**src/rtl/alu_issue_stage_pkg.sv**
```systemverilog
// Shared types and encodings for the ALU issue stage.
package alu_issue_stage_pkg;

   localparam int ISSUE_DATA_WIDTH = 32;
   localparam int ISSUE_REG_WIDTH  = 5;

   localparam logic [6:0] OPCODE_OP        = 7'b0110011;
   localparam logic [6:0] OPCODE_OP_IMM    = 7'b0010011;
   localparam logic [6:0] FUNCT7_SUB       = 7'b0100000;
   localparam logic [6:0] SHIFT_FUNCT7_SRL = 7'b0000000;
   localparam logic [6:0] SHIFT_FUNCT7_SRA = 7'b0100000;

   // ALU code path, same encoding as RV32I funct3
   typedef enum logic [2:0] {
      ALU_ADD_SUB = 3'd0,
      ALU_SLL     = 3'd1,
      ALU_SLT     = 3'd2,
      ALU_SLTU    = 3'd3,
      ALU_XOR     = 3'd4,
      ALU_SRL_SRA = 3'd5,
      ALU_OR      = 3'd6,
      ALU_AND     = 3'd7
   } alu_code_e;

   // One decoded entry as held in the main/skid registers
   typedef struct packed {
      logic                        valid;
      logic [ISSUE_DATA_WIDTH-1:0] a;
      logic [ISSUE_DATA_WIDTH-1:0] b;
      alu_code_e                   code;
      logic [6:0]                  funct7;
      logic [ISSUE_REG_WIDTH-1:0]  rd;
      logic                        illegal;
   } IssueEntry;

endpackage

```
**src/rtl/alu_issue_stage_if.sv**
```systemverilog
// Upstream (register read) and downstream (ALU) handshake bundle.
interface alu_issue_stage_if #(
   parameter int DATA_WIDTH    = 32,
   parameter int REG_NUM_WIDTH = 5
);
   logic                     inValid;
   logic                     inReady;
   logic [31:0]              insn;
   logic [DATA_WIDTH-1:0]    rs1Data;
   logic [DATA_WIDTH-1:0]    rs2Data;
   logic                     outValid;
   logic                     outReady;
   logic [DATA_WIDTH-1:0]    aluInA;
   logic [DATA_WIDTH-1:0]    aluInB;
   logic [2:0]               aluCode;
   logic [6:0]               funct7;
   logic [REG_NUM_WIDTH-1:0] rdAddr;
   logic                     illegal;

   // Driver of instructions and consumer of issued entries
   modport master (
      output inValid, insn, rs1Data, rs2Data, outReady,
      input  inReady, outValid, aluInA, aluInB, aluCode, funct7, rdAddr, illegal
   );

   // The issue stage itself
   modport slave (
      input  inValid, insn, rs1Data, rs2Data, outReady,
      output inReady, outValid, aluInA, aluInB, aluCode, funct7, rdAddr, illegal
   );
endinterface

```
**src/rtl/alu_issue_stage_decode.sv**
```systemverilog
// Combinational OP / OP-IMM decode into an ALU-ready entry.
module alu_issue_decode
   import alu_issue_stage_pkg::*;
(
   input  logic [31:0]                 insn,
   input  logic [ISSUE_DATA_WIDTH-1:0] rs1Data,
   input  logic [ISSUE_DATA_WIDTH-1:0] rs2Data,
   output IssueEntry                   entry
);
   logic [6:0] opcode;
   logic [6:0] f7;
   logic [2:0] f3;
   logic       unused_rs1_field;

   assign opcode           = insn[6:0];
   assign f3               = insn[14:12];
   assign f7               = insn[31:25];
   assign unused_rs1_field = ^insn[19:15];

   // Shape operand B / funct7 for the ALU; anything unrecognised is marked illegal
   always_comb begin
      entry         = '0;
      entry.valid   = 1'b1;
      entry.a       = rs1Data;
      entry.rd      = insn[11:7];
      entry.code    = alu_code_e'(f3);
      entry.funct7  = 7'd0;
      entry.b       = '0;
      entry.illegal = 1'b0;
      case (opcode)
         OPCODE_OP: begin
            if (f7 == 7'd0) begin
               entry.b = rs2Data;
            end else if (f7 == FUNCT7_SUB && f3 == 3'b000) begin
               // ALU ADD_SUB only adds, so SUB arrives pre-negated
               entry.b = ~rs2Data + 32'd1;
            end else if (f7 == SHIFT_FUNCT7_SRA && f3 == 3'b101) begin
               entry.b      = rs2Data;
               entry.funct7 = SHIFT_FUNCT7_SRA;
            end else begin
               entry.illegal = 1'b1;
            end
         end
         OPCODE_OP_IMM: begin
            if (f3 == 3'b001) begin
               entry.b       = {27'd0, insn[24:20]};
               entry.illegal = (f7 != 7'd0);
            end else if (f3 == 3'b101) begin
               entry.b       = {27'd0, insn[24:20]};
               entry.funct7  = f7;
               entry.illegal = (f7 != SHIFT_FUNCT7_SRL) && (f7 != SHIFT_FUNCT7_SRA);
            end else begin
               entry.b = {{20{insn[31]}}, insn[31:20]};
            end
         end
         default: entry.illegal = 1'b1;
      endcase
      if (entry.illegal) begin
         entry.code   = ALU_ADD_SUB;
         entry.b      = '0;
         entry.funct7 = 7'd0;
      end
   end
endmodule

```
**src/rtl/alu_issue_stage.sv**
```systemverilog
// Registered issue stage: decode, then main + skid registers toward the ALU.
module alu_issue_stage
   import alu_issue_stage_pkg::*;
#(
   parameter int DATA_WIDTH    = ISSUE_DATA_WIDTH,
   parameter int REG_NUM_WIDTH = ISSUE_REG_WIDTH
) (
   input  logic              clk,
   input  logic              rst,
   input  logic              flush,
   alu_issue_stage_if.slave  io
);
   IssueEntry dec;
   IssueEntry main_q;
   IssueEntry skid_q;
   logic      accept;
   logic      main_free;

   alu_issue_decode u_decode (
      .insn    (io.insn),
      .rs1Data (io.rs1Data),
      .rs2Data (io.rs2Data),
      .entry   (dec)
   );

   // inReady depends only on a flop; flush blocks consumption of the input
   assign io.inReady = ~skid_q.valid;
   assign accept     = io.inValid & ~skid_q.valid & ~flush;
   assign main_free  = ~main_q.valid | io.outReady;

   // Main/skid update; skid always drains into main before new input
   always_ff @(posedge clk or negedge rst) begin
      if (!rst) begin
         main_q <= '0;
         skid_q <= '0;
      end else if (flush) begin
         main_q.valid <= 1'b0;
         skid_q.valid <= 1'b0;
      end else if (main_free) begin
         if (skid_q.valid) begin
            main_q       <= skid_q;
            skid_q.valid <= 1'b0;
         end else if (accept) begin
            main_q <= dec;
         end else begin
            main_q.valid <= 1'b0;
         end
      end else if (accept) begin
         skid_q <= dec;
      end
   end

   assign io.outValid = main_q.valid;
   assign io.aluInA   = main_q.a[DATA_WIDTH-1:0];
   assign io.aluInB   = main_q.b[DATA_WIDTH-1:0];
   assign io.aluCode  = main_q.code;
   assign io.funct7   = main_q.funct7;
   assign io.rdAddr   = main_q.rd[REG_NUM_WIDTH-1:0];
   assign io.illegal  = main_q.illegal;
endmodule
```
**src/flat_wrapper.sv**
```systemverilog
// flat-port wrapper written by rule: the top's interface ports become plain ports
module alu_issue_stage_flat import alu_issue_stage_pkg::*;
#(
   parameter int DATA_WIDTH    = ISSUE_DATA_WIDTH,
   parameter int REG_NUM_WIDTH = ISSUE_REG_WIDTH
)
  (clk, rst, flush, io_inValid, io_insn, io_rs1Data, io_rs2Data, io_outReady, io_inReady, io_outValid, io_aluInA, io_aluInB, io_aluCode, io_funct7, io_rdAddr, io_illegal);
  alu_issue_stage_if #(.DATA_WIDTH(DATA_WIDTH), .REG_NUM_WIDTH(REG_NUM_WIDTH)) io_i ();
  input  logic clk;
  input  logic rst;
  input  logic flush;
  input wire logic [$bits(io_i.inValid)-1:0] io_inValid;
  input wire logic [$bits(io_i.insn)-1:0] io_insn;
  input wire logic [$bits(io_i.rs1Data)-1:0] io_rs1Data;
  input wire logic [$bits(io_i.rs2Data)-1:0] io_rs2Data;
  input wire logic [$bits(io_i.outReady)-1:0] io_outReady;
  output wire logic [$bits(io_i.inReady)-1:0] io_inReady;
  output wire logic [$bits(io_i.outValid)-1:0] io_outValid;
  output wire logic [$bits(io_i.aluInA)-1:0] io_aluInA;
  output wire logic [$bits(io_i.aluInB)-1:0] io_aluInB;
  output wire logic [$bits(io_i.aluCode)-1:0] io_aluCode;
  output wire logic [$bits(io_i.funct7)-1:0] io_funct7;
  output wire logic [$bits(io_i.rdAddr)-1:0] io_rdAddr;
  output wire logic [$bits(io_i.illegal)-1:0] io_illegal;
  assign io_i.inValid = io_inValid;
  assign io_i.insn = io_insn;
  assign io_i.rs1Data = io_rs1Data;
  assign io_i.rs2Data = io_rs2Data;
  assign io_i.outReady = io_outReady;
  assign io_inReady = io_i.inReady;
  assign io_outValid = io_i.outValid;
  assign io_aluInA = io_i.aluInA;
  assign io_aluInB = io_i.aluInB;
  assign io_aluCode = io_i.aluCode;
  assign io_funct7 = io_i.funct7;
  assign io_rdAddr = io_i.rdAddr;
  assign io_illegal = io_i.illegal;
  alu_issue_stage #(.DATA_WIDTH(DATA_WIDTH), .REG_NUM_WIDTH(REG_NUM_WIDTH)) u_core (.clk(clk), .rst(rst), .flush(flush), .io(io_i));
endmodule
```
**config.mk**
```make
export PLATFORM = asap7
export DESIGN_NAME = alu_issue_stage_flat
export DESIGN_NICKNAME = d
export VERILOG_FILES = /design/src/rtl/alu_issue_stage_pkg.sv /design/src/rtl/alu_issue_stage_if.sv /design/src/rtl/alu_issue_stage_decode.sv /design/src/rtl/alu_issue_stage.sv /design/src/flat_wrapper.sv
export SDC_FILE = /design/constraint.sdc
export NUM_CORES = 1
export LEC_CHECK = 0
export ABC_AREA = 1
export BUFFER_PORTS_ARGS = -buffer_cell BUFx2_ASAP7_75t_R
export CAP_MARGIN = 10
export CORE_UTILIZATION = 40
export CORNER = TC
export DETAILED_ROUTE_END_ITERATION = 12
export GPL_TIMING_DRIVEN = 0
export PLACE_DENSITY_LB_ADDON = 0.3
export SLEW_MARGIN = 20
export SYNTH_ARGS = -nofsm -noshare
export SYNTH_HDL_FRONTEND = slang
export SYNTH_SLANG_ARGS = --single-unit
```
**constraint.sdc**
```tcl
# times in ps, capacitances in fF
create_clock -name clk -period 775 [get_ports clk]
set_clock_uncertainty 20 [all_clocks]
set_input_delay 38.75 -clock clk [delete_from_list [all_inputs] [get_ports clk]]
set_output_delay 38.75 -clock clk [all_outputs]
set_load 2 [all_outputs]
```
Word-level counts from Yosys, hierarchy flattened
Cells that the tools add are included.
{ "totals": {"ff_bits": 162, "input_bits": 101, "wordCells": 67} }
{ "op_classes": {"n_addsub": 1, "eq_ne": 6, "muxes": 27, "bitwise": 8, "n_reduce_logical": 11} }
{ "ops": {"columns": ["op", "count"], "rows": [
  ["$mux 81", 3],
  ["$mux 32", 5],
  ["$mux 80", 1],
  ["$pmux 32 s2", 1],
  ["$mux 42", 1],
  ["$add 32x1->32 const B", 1],
  ["$not 32->32", 1],
  ["$mux 6", 3],
  ["$eq 7x6->1 const B", 2],
  ["$mux 7", 2],
  ["$pmux 7 s2", 1],
  ["$mux 1", 9],
  ["$eq 7x5->1 const B", 1],
  ["$logic_not 7->1", 1],
  ["$ne 7x6->1 const B", 1],
  ["$reduce_bool 7->1", 1],
  ["$reduce_and 3->1", 2],
  ["$not 1->1", 4],
  ["$reduce_bool 2->1", 2],
  ["$eq 3x1->1 const B", 1],
  ["$eq 3x3->1 const B", 1],
  ["$logic_and 1x1->1", 3],
  ["$logic_not 3->1", 1],
  ["$reduce_bool 3->1", 1],
  ["3 further kinds", 4]
]} }

Longest topological paths before layout
Gate-level depths: netlist of the first run.
{ "depth": {"word_depth": 11, "ltp_mapped": 11, "depth_no_buf": 11} }

Cells and area by module
A second synthesis of the first run with hierarchy kept.
{ "unflattened": {"hier_cells": 1334, "hier_area_um2": 174.523} }
{ "by_module_without_submodules": {"columns": ["mod", "instances", "cells_per_inst", "area_per_inst_um2"], "rows": [
  ["alu_issue_stage", 1, 979, 140.697],
  ["alu_issue_decode", 1, 355, 33.826]
]} }

Worst setup path before layout of the first run
OpenSTA, ideal clock, no wires.
{ "synth_path": {"kind": "register to register", "startpoint": "reg u_core.skid_q[80] (netlist name)", "endpoint": "reg u_core.main_q, in the netlist u_core.io.aluInB[15]", "setup_time_ps": 26.9, "t_arrival_ps": 272.2, "t_required_ps": 728.1, "slack_ps": 455.9, "path_stages_with_launch": 10, "synth_period_minus_slack_ps": 319.1, "path_cell_list": "DFFASRHQNx1 BUFx2 INVx2 NOR2x1 NOR2x1 INVx1 BUFx2 AOI21x1 OAI21x1 OAI21x1"} }
{ "synth_between": {"elab_chain_len": 5, "word_cells_on_any_way": 6, "classes_between": "mux: 1; bitwise: 3; reduce/logical: 2"} }
{ "synth_lines": {"columns": ["item", "line_no", "rtl"], "rows": [
  ["from (decl)", "alu_issue_stage.sv:15", "IssueEntry skid_q;"],
  ["$not 1->1", "alu_issue_stage.sv:28", "assign accept = io.inValid & ~skid_q.valid & ~flush;"],
  ["$and 1x1->1 (2 in series)", "alu_issue_stage.sv:28", null],
  ["$reduce_bool 2->1 (no source line)", null, null],
  ["$reduce_and 3->1 (no source line)", null, null],
  ["to (signal assigned)", "alu_issue_stage.sv:41", "main_q <= skid_q;"],
  ["to (decl)", "alu_issue_stage.sv:14", "IssueEntry main_q;"]
]} }
Several ways; a longest one is shown, not always the timed one.
A chain may end at the register's enable or synchronous reset.

Worst setup path after layout of the first run
{ "layout_path": {"startpoint": "reg u_core.skid_q[80] (netlist name)", "endpoint": "reg u_core.skid_q[3] (netlist name)"} }
{ "layout_between": {"elab_chain_len": 4} }
{ "layout_lines": {"columns": ["item", "line_no"], "rows": [
  ["$not 1->1", "alu_issue_stage.sv:28"],
  ["$and 1x1->1 (2 in series)", "alu_issue_stage.sv:28"],
  ["$reduce_and 3->1 (no source line)", null]
]} }
Every way passes these cells.

==> metrics.md, run 1 <==
| Metric | Value |
|---|---|
| Tmin final | 368 ps |
| Synth area leader | DFFASRHQNx1 |
| DR WL M4 | 348 µm |
| Reg-to-reg endpoint | u_core.skid_q[3] |
| Clock buffer count from CTS | 17 |
| CTS HTree Levels | 4 |
| Final Hold Slack | 2.60 ps |
| Status | complete, no violations |
| P per Cell Area | 3660 nW/µm² |
| Resize count post-CTS | 0 |
| Vias per inst | 6.22 |
| Post-CTS Hold Buffers | 177 |
| # fillers | 1865 |
| Std cell rows | 67 |
| Post-Syn Area | ~140 µm² |
| Wire length on M2 | around 1.2 mm |
| Share of layout cells above drive strength 1 | 0.325 |
| Tcrit/Tclk final | 0.475 |
| Min-Delay Path Depth | 7 |
| Die width | 20.4 µm |
| Root Driver | BUFx4 |
| Compound-Gate Fraction of Synth Area | 0.247 |
| Initial Utilization | 0.408 |
| FF/Latch Area | 56.9 µm² |
| GR Overflow Total | 0 |
| Seq cells post-synth | 150 |
| Final hold violation count | 0 |
| Hold Path Class | in -> reg |
| Post-synthesis xor/xnor area fraction | 0.0131 |
| Total wire length | approximately 3.2 mm |
| Hpwl dp | 2.47 mm |
| Actual slew at the worst max-slew pin | 212 ps |
| Final net count | 1671 |
| Synth top area share | 0.421 |
| Clk buf depth | 2 |
| Area of the multi-input gates | 67.6 µm² |
| Largest net degree at the start of global routing | 54 |
| RR Startpoint | u_core.skid_q[80] |
| Die Ht | 20.4 µm |
| DR WL/cell | 1.89 µm |
| Max-cap viol count | 0 |
| Gr usage total | 0.0977 |
| Relative slew slack | 0.338 |
| Io pins | 183 |
| DRC errors left | 0 |
| Gate Count Post-Synth | around 1000 |
| Ranking of synthesized cells by area | DFFASRHQNx1 42%, NOR2x1 13%, AO21x1 12% |
| Via Count | roughly 11000 |
| CTS tree | done |
| CTS clk-pin slew, worst paths | about 16 ps |
| Distinct cells, synth | 33 |
| Synth Warn # | 1 |
| Hold Startpoint | io_rs2Data[31] |
| Max-slew violation count | 0 |
| Placer Congestion | between 0.5 and 0.6 |
| R2R setup slack | 407 ps |
| Unrepaired setup endpoints after global routing | false |
| M3 Wirelength | 1.57 mm |
| Post-synthesis sequential area ratio | 0.421 |
| Core ar. | 331 µm² |
| DIE AREA | 415 µm² |
| Worst Path Required | 820 ps |
| Postcts setup bufs | 0 |
| Worst setup path class | reg -> reg |
| Crit-path max FO | 10 |
| Largest family of logic cells by synthesized area | compound AO/OA/AOI/OAI gates |
| Reg2reg path depth | 8 |
| Setup Viol. Count Final | 0 |
| Mapped Avg Cell Area | roughly 0.13 µm² |
| Global-route wire length before repair | 5.15 mm |
| Clock sink count | 150 |
| DRT antenna net count | 0 |
| Leakage | 0.130 µW |
| Worst-skew pair later-pin latency | between 80 and 90 ps |
| Endpoint, Worst Hold | u_core.io.aluInB[31] |
| DRT iter0 DRCs | 118 |
| Drt first pass iters | 3 |
| Max Clock Freq | 2720 MHz |
| Vias in the first global route | 10200 |
| Max rail drop VDD | 1570 µV |
| Crit path capture type | register |
| Area grow syn2layout | 31.0% |
| Post-synthesis simple-gate area fraction | 0.241 |
| Adder-Cell Fraction of Synth Area | 0 |
| Post-Route Setup TNS | 0 ps |
| WP data arrival | 413 ps |
| Diode count | 0 |
| IO Port Bufs | 171 |
| Worst Setup Start Kind | register |
-- worst max-delay path, cell delays in order (launching register included) --
cell	delay [ps]
DFFASRHQNx1	61
BUFx2	34
INVx2	22
OR3x1	47
INVx2	27
BUFx2	44
BUFx2	46
AO21x1	26
BUFx2	18
-- layout make-up --
type	count	share of cell area
Sequential cell	150	0.321
Timing Repair Buffer	352	0.149
Clock buffer	21	0.0220
Multi-Input combinational cell	699	0.382
Inverter	135	0.0343
Clock inverter	11	0.00511
Tie cell	156	0.0386
Tap cell	134	0.0221
Buffer	59	0.0251
-- layout by cell type (no fill, tap or decap), types with 9 or more instances in the layout --
master / netlist / layout
BUFx2: 56 / 407
NOR2x1: 200 / 200
AO21x1: 185 / 185
DFFASRHQNx1: 150 / 150
TIEHIx1: 1 / 150
INVx1: 127 / 127
NAND2x1: 93 / 93
OAI21x1: 84 / 84
AOI21x1: 34 / 34
AND2x2: 28 / 28
BUFx10: 0 / 17
OA21x2: 13 / 13
OAI22x1: 10 / 10
AND3x1: 9 / 9
-- state kept, by name (all words and copies together) (netlist names) --
register	count
u_core.io.aluInB	32
u_core.io.illegal	1
u_core.io.aluCode	3
u_core.io.funct7	1
u_core.io.aluInA	32
u_core.io.outValid	1
u_core.skid_q	75
u_core.io.rdAddr	5
-- where the power goes --
part / total (µW) / leakage (µW) / internal (µW) / switching, µW
registers: 263 / 0.0244 / 232 / 31.4
clock network: 200 / 0.00674 / 108 / 91.7
logic: 184 / 0.0989 / 97.3 / 86.2
total: 647 / 0.130 / 438 / 209
-- cells by family (layout without fill, tap and decap cells) --
kind of cell / Yosys count / in the layout
AO/OA/AOI/OAI: 330 / 330
XOR/XNOR: 11 / 11
AND/OR/NAND/NOR: 358 / 358
other: 2 / 156
buffers and inverters: 194 / 578
flip-flops: 150 / 150
-- how the worst max path moves through the flow --
stage	slack, ps	depth (start not counted)	endpoint	startpoint
floorplan	456	9	u_core.io.aluInB[15]	u_core.skid_q[80]
global placement	420	9	u_core.io.aluInB[7]	u_core.skid_q[80]
detailed placement	418	10	u_core.io.aluInB[11]	io_insn[14]
CTS	408	8	u_core.skid_q[3]	u_core.skid_q[80]
global route	392	8	u_core.skid_q[3]	u_core.skid_q[80]
finish	407	8	u_core.skid_q[3]	u_core.skid_q[80]
-- routing by layer --
metal / track usage / part of all wire / vias to the layer above
M4: 0.0267 / 0.11 / 86
M5: 0.0200 / 0.025 / 0
M7: 0 / 0 / -
M2: 0.233 / 0.38 / 5776
M1: - / - / 4218
M6: 0 / 0 / 0
M3: 0.197 / 0.49 / 604
-- synthesized netlist by cell type --
| cell type | number |
|---|---|
| OR3x1 | 8 |
| INVx2 | 6 |
| OA21x2 | 13 |
| NOR2x2 | 5 |
| AO31x2 | 1 |
| XNOR2x2 | 4 |
| TIEHIx1 | 1 |
| BUFx2 | 56 |
| INVx3 | 1 |
| INVx1 | 127 |
| OAI21x1 | 84 |
| INVx4 | 1 |
| NAND2x1 | 93 |
| BUFx6f | 1 |
| AO21x2 | 1 |
| NOR3x1 | 2 |
| AND3x2 | 2 |
| BUFx4f | 1 |
| OR4x1 | 1 |
| AND3x1 | 9 |
| OAI22x1 | 10 |
| NAND2x2 | 2 |
| XOR2x2 | 7 |
| NAND3x1 | 8 |
| BUFx4 | 1 |
| AOI22x1 | 1 |
| TIELOx1 | 1 |
| AND2x2 | 28 |
| AO21x1 | 185 |
| DFFASRHQNx1 | 150 |
| AOI21x1 | 34 |
| NOR2x1 | 200 |
| AO22x1 | 1 |
-- per-stage QoR --
stage	total power (µW)	setup WS, ps	utilization	instance area (µm²)	std cells
2_1_floorplan	376	456	-	142	1199
3_3_place_gp	419	420	0.478	158	1504
3_5_place_dp	422	418	0.480	159	1506
4_1_cts	649	408	0.534	177	1715
5_1_grt	669	392	0.534	177	1717
6_report	647	407	0.534	177	1717
No activity file was read; power rests on OpenSTA's default activity.
==> inputs of run 2 (changes only) <==
- clock period: 775 -> 310 ps (I/O delays scaled with it)
==> run 2 against run 1 <==
First-iteration DRC count is 42% higher. Worst setup slack worse by 400 ps. Clock power grew to 2.7 times the previous value. Combinational power is 150% higher. Non-clock buffer count is 156 higher. Total power grew to 2.6 times the previous value. Core utilization is 3.9 points higher. Sequential cell count stayed put. Register-to-register slack worse by 400 ps. Largest power group unchanged.
==> metrics.md, run 2 (same netlist as run 1, synthesis figures left out) <==
| Metric | Value |
|---|---|
| Core ar. | 331 µm² (unchanged) |
| Initial Utilization | 0.408 (unchanged) |
| Tcrit/Tclk final | 0.964 (+0.489) |
| Worst setup path class | reg -> reg |
| Final hold violation count | 0 (unchanged) |
| M3 Wirelength | 1.75 mm (+11%) |
| Total chip power | 1660 µW (+160%) |
| Most frequent cells in the layout | 538 x BUFx2, 198 x NOR2x1, 185 x AO21x1 |
| R2R setup slack | 11 ps (-396 ps) |
| Largest Register | u_core.skid_q |
| DRC errors left | 0 (unchanged) |
| Io pins | 183 (unchanged) |
| Unrepaired setup endpoints after global routing | false |
| WP data arrival | 354 ps (-59 ps) |
| DP Worst Slack | -27.1 ps (-445 ps) |
| Placer Congestion | 0.536 (-1.0%) |
| Max-slew violation count | 0 (unchanged) |
| Via Count | 11700 (+9.2%) |
| Vias per inst | 6.23 (about the same) |
| Relative slew slack | 0.726 (+0.388) |
| CTS HTree Levels | 4 (unchanged) |
| Largest net degree at the start of global routing | 56 (+3.7%) |
| IO Port Bufs | 171 (unchanged) |
| Max-cap viol count | 0 (unchanged) |
| Root Driver | BUFx4 |
| Actual slew at the worst max-slew pin | 87.6 ps (-124 ps) |
| Die width | 20.4 µm (unchanged) |
| Crit-path max FO | 10 (unchanged) |
| CTS tree | done |
| Area of the multi-input gates | 67.7 µm² (+0.17%) |
| Max rail drop VDD | 3670 µV (+130%) |
| Max Clock Freq | 3350 MHz (+23%) |
| Clock sink count | 150 (unchanged) |
| Hold Path Class | in -> reg |
| Die Ht | 20.4 µm (unchanged) |
| Worst Setup Start Kind | register |
| Worst-skew pair later-pin latency | 86 ps (-2 ps) |
| DR WL/cell | 1.86 µm (-1.7%) |
| Drt first pass iters | 2 (-1) |
| DRT antenna net count | 0 (unchanged) |
| P per Cell Area | 8720 nW/µm² (+140%) |
| Wire length on M2 | 1.28 mm (+3.2%) |
| CTS clk-pin slew, worst paths | 17 ps (about the same) |
| Leakage | 0.146 µW (+12%) |
| DR WL M4 | 370 µm (+6.3%) |
| GR Overflow Total | 0 (unchanged) |
| Tmin final | 299 ps (-69.2 ps) |
| Total wire length | 3.48 mm (+7.2%) |
| Share of layout cells above drive strength 1 | 0.387 (+0.0623) |
| # fillers | 1743 (-6.5%) |
| Status | complete, no violations |
| Worst Path Required | 366 ps (-455 ps) |
| Diode count | 0 (unchanged) |
| Hpwl dp | 2.47 mm (+0.28%) |
| DIE AREA | 415 µm² (unchanged) |
| Final net count | 1827 (+9.3%) |
| Max reg flops | 75 (unchanged) |
| Crit path capture type | register |
| Clock buffer count from CTS | 17 (unchanged) |
| Std cell rows | 67 (unchanged) |
| Global-route wire length before repair | 5.43 mm (+5.4%) |
| Clk buf depth | 2 (unchanged) |
| Commonest non-fill, non-tap cell in the layout | BUFx2 |
| Fin worst setup slack | 11.1 ps (-396 ps) |
| Area grow syn2layout | 40.5% |
| Vias in the first global route | 10800 (+6.1%) |
| Gr usage total | 0.102 (+0.00455) |
| DRT iter0 DRCs | 168 (+42%) |
| Setup Viol. Count Final | 0 (unchanged) |
| FF/Latch Area | 56.9 µm² (unchanged) |
==> run 2: final cells by class <==
class / instances / share of cell area
clock buffers: 24 / 0.0236
multi-input cells: 699 / 0.357
inverters: 135 / 0.0322
clock inverters: 8 / 0.00392
repair buffers: 508 / 0.202
flip-flops and latches: 150 / 0.300
well taps: 134 / 0.0206
tie cells: 156 / 0.0359
plain buffers: 59 / 0.0257
==> run 2: worst paths after layout <==
path,cells after the start,startpoint,end
max in group asynchronous,9,rst,u_core.skid_q[14]
worst max register to register,8,u_core.skid_q[80],u_core.io.aluInA[28]
worst min-delay path,6,io_rs2Data[17],u_core.skid_q[33]
min in group asynchronous,7,rst,u_core.io.aluInA[23]
worst max-delay path,8,u_core.skid_q[80],u_core.io.aluInA[28]
worst min register to register,1,u_core.skid_q[14],u_core.skid_q[14]
==> run 2: critical path, stage by stage, from the launching register on <==
cell,delay (ps)
DFFASRHQNx1,64
BUFx3,32
INVx3,19
NOR2x2,17
NOR2x2,21
BUFx3,34
BUFx4f,34
NOR2x1,16
AO21x1,24
==> run 2: power breakdown <==
part / switching [µW] / total (µW) / internal, µW
combinational: 218 / 459 / 241
sequential: 79.1 / 659 / 580
clock: 231 / 538 / 307
total: 528 / 1660 / 1130
==> run 2: per-layer routing <==
metal / track usage / part of all wire / vias up
M1: - / - / 4530
M2: 0.235 / 0.37 / 6295
M3: 0.216 / 0.50 / 748
M4: 0.0265 / 0.11 / 91
M5: 0.0197 / 0.023 / 0
M6: 0 / 0 / 0
M7: 0 / 0 / -
==> run 2: timing repair <==
item	4_1_cts	5_1_grt
setup buffers	2	1
pin swaps	1	0
setup endpoints to repair	135	143
hold buffers	309	21
cloned	0	0
endpoints found under the hold margin	298	25
gates resized for setup	21	7
==> run 2: per-stage QoR <==
| stage | area, µm² | TNS [ps] | utilization | hold slack, ps | instances |
|---|---|---|---|---|---|
| 2_1_floorplan | 142 | 0 | - | -25.7 | 1199 |
| 3_3_place_gp | 158 | -2253 | 0.478 | 21.4 | 1504 |
| 3_5_place_dp | 159 | -2091 | 0.481 | 13.3 | 1506 |
| 4_1_cts | 187 | 0 | 0.566 | -30.2 | 1849 |
| 5_1_grt | 190 | 0 | 0.573 | 0.370 | 1873 |
| 6_report | 190 | 0 | 0.573 | 1.59 | 1873 |
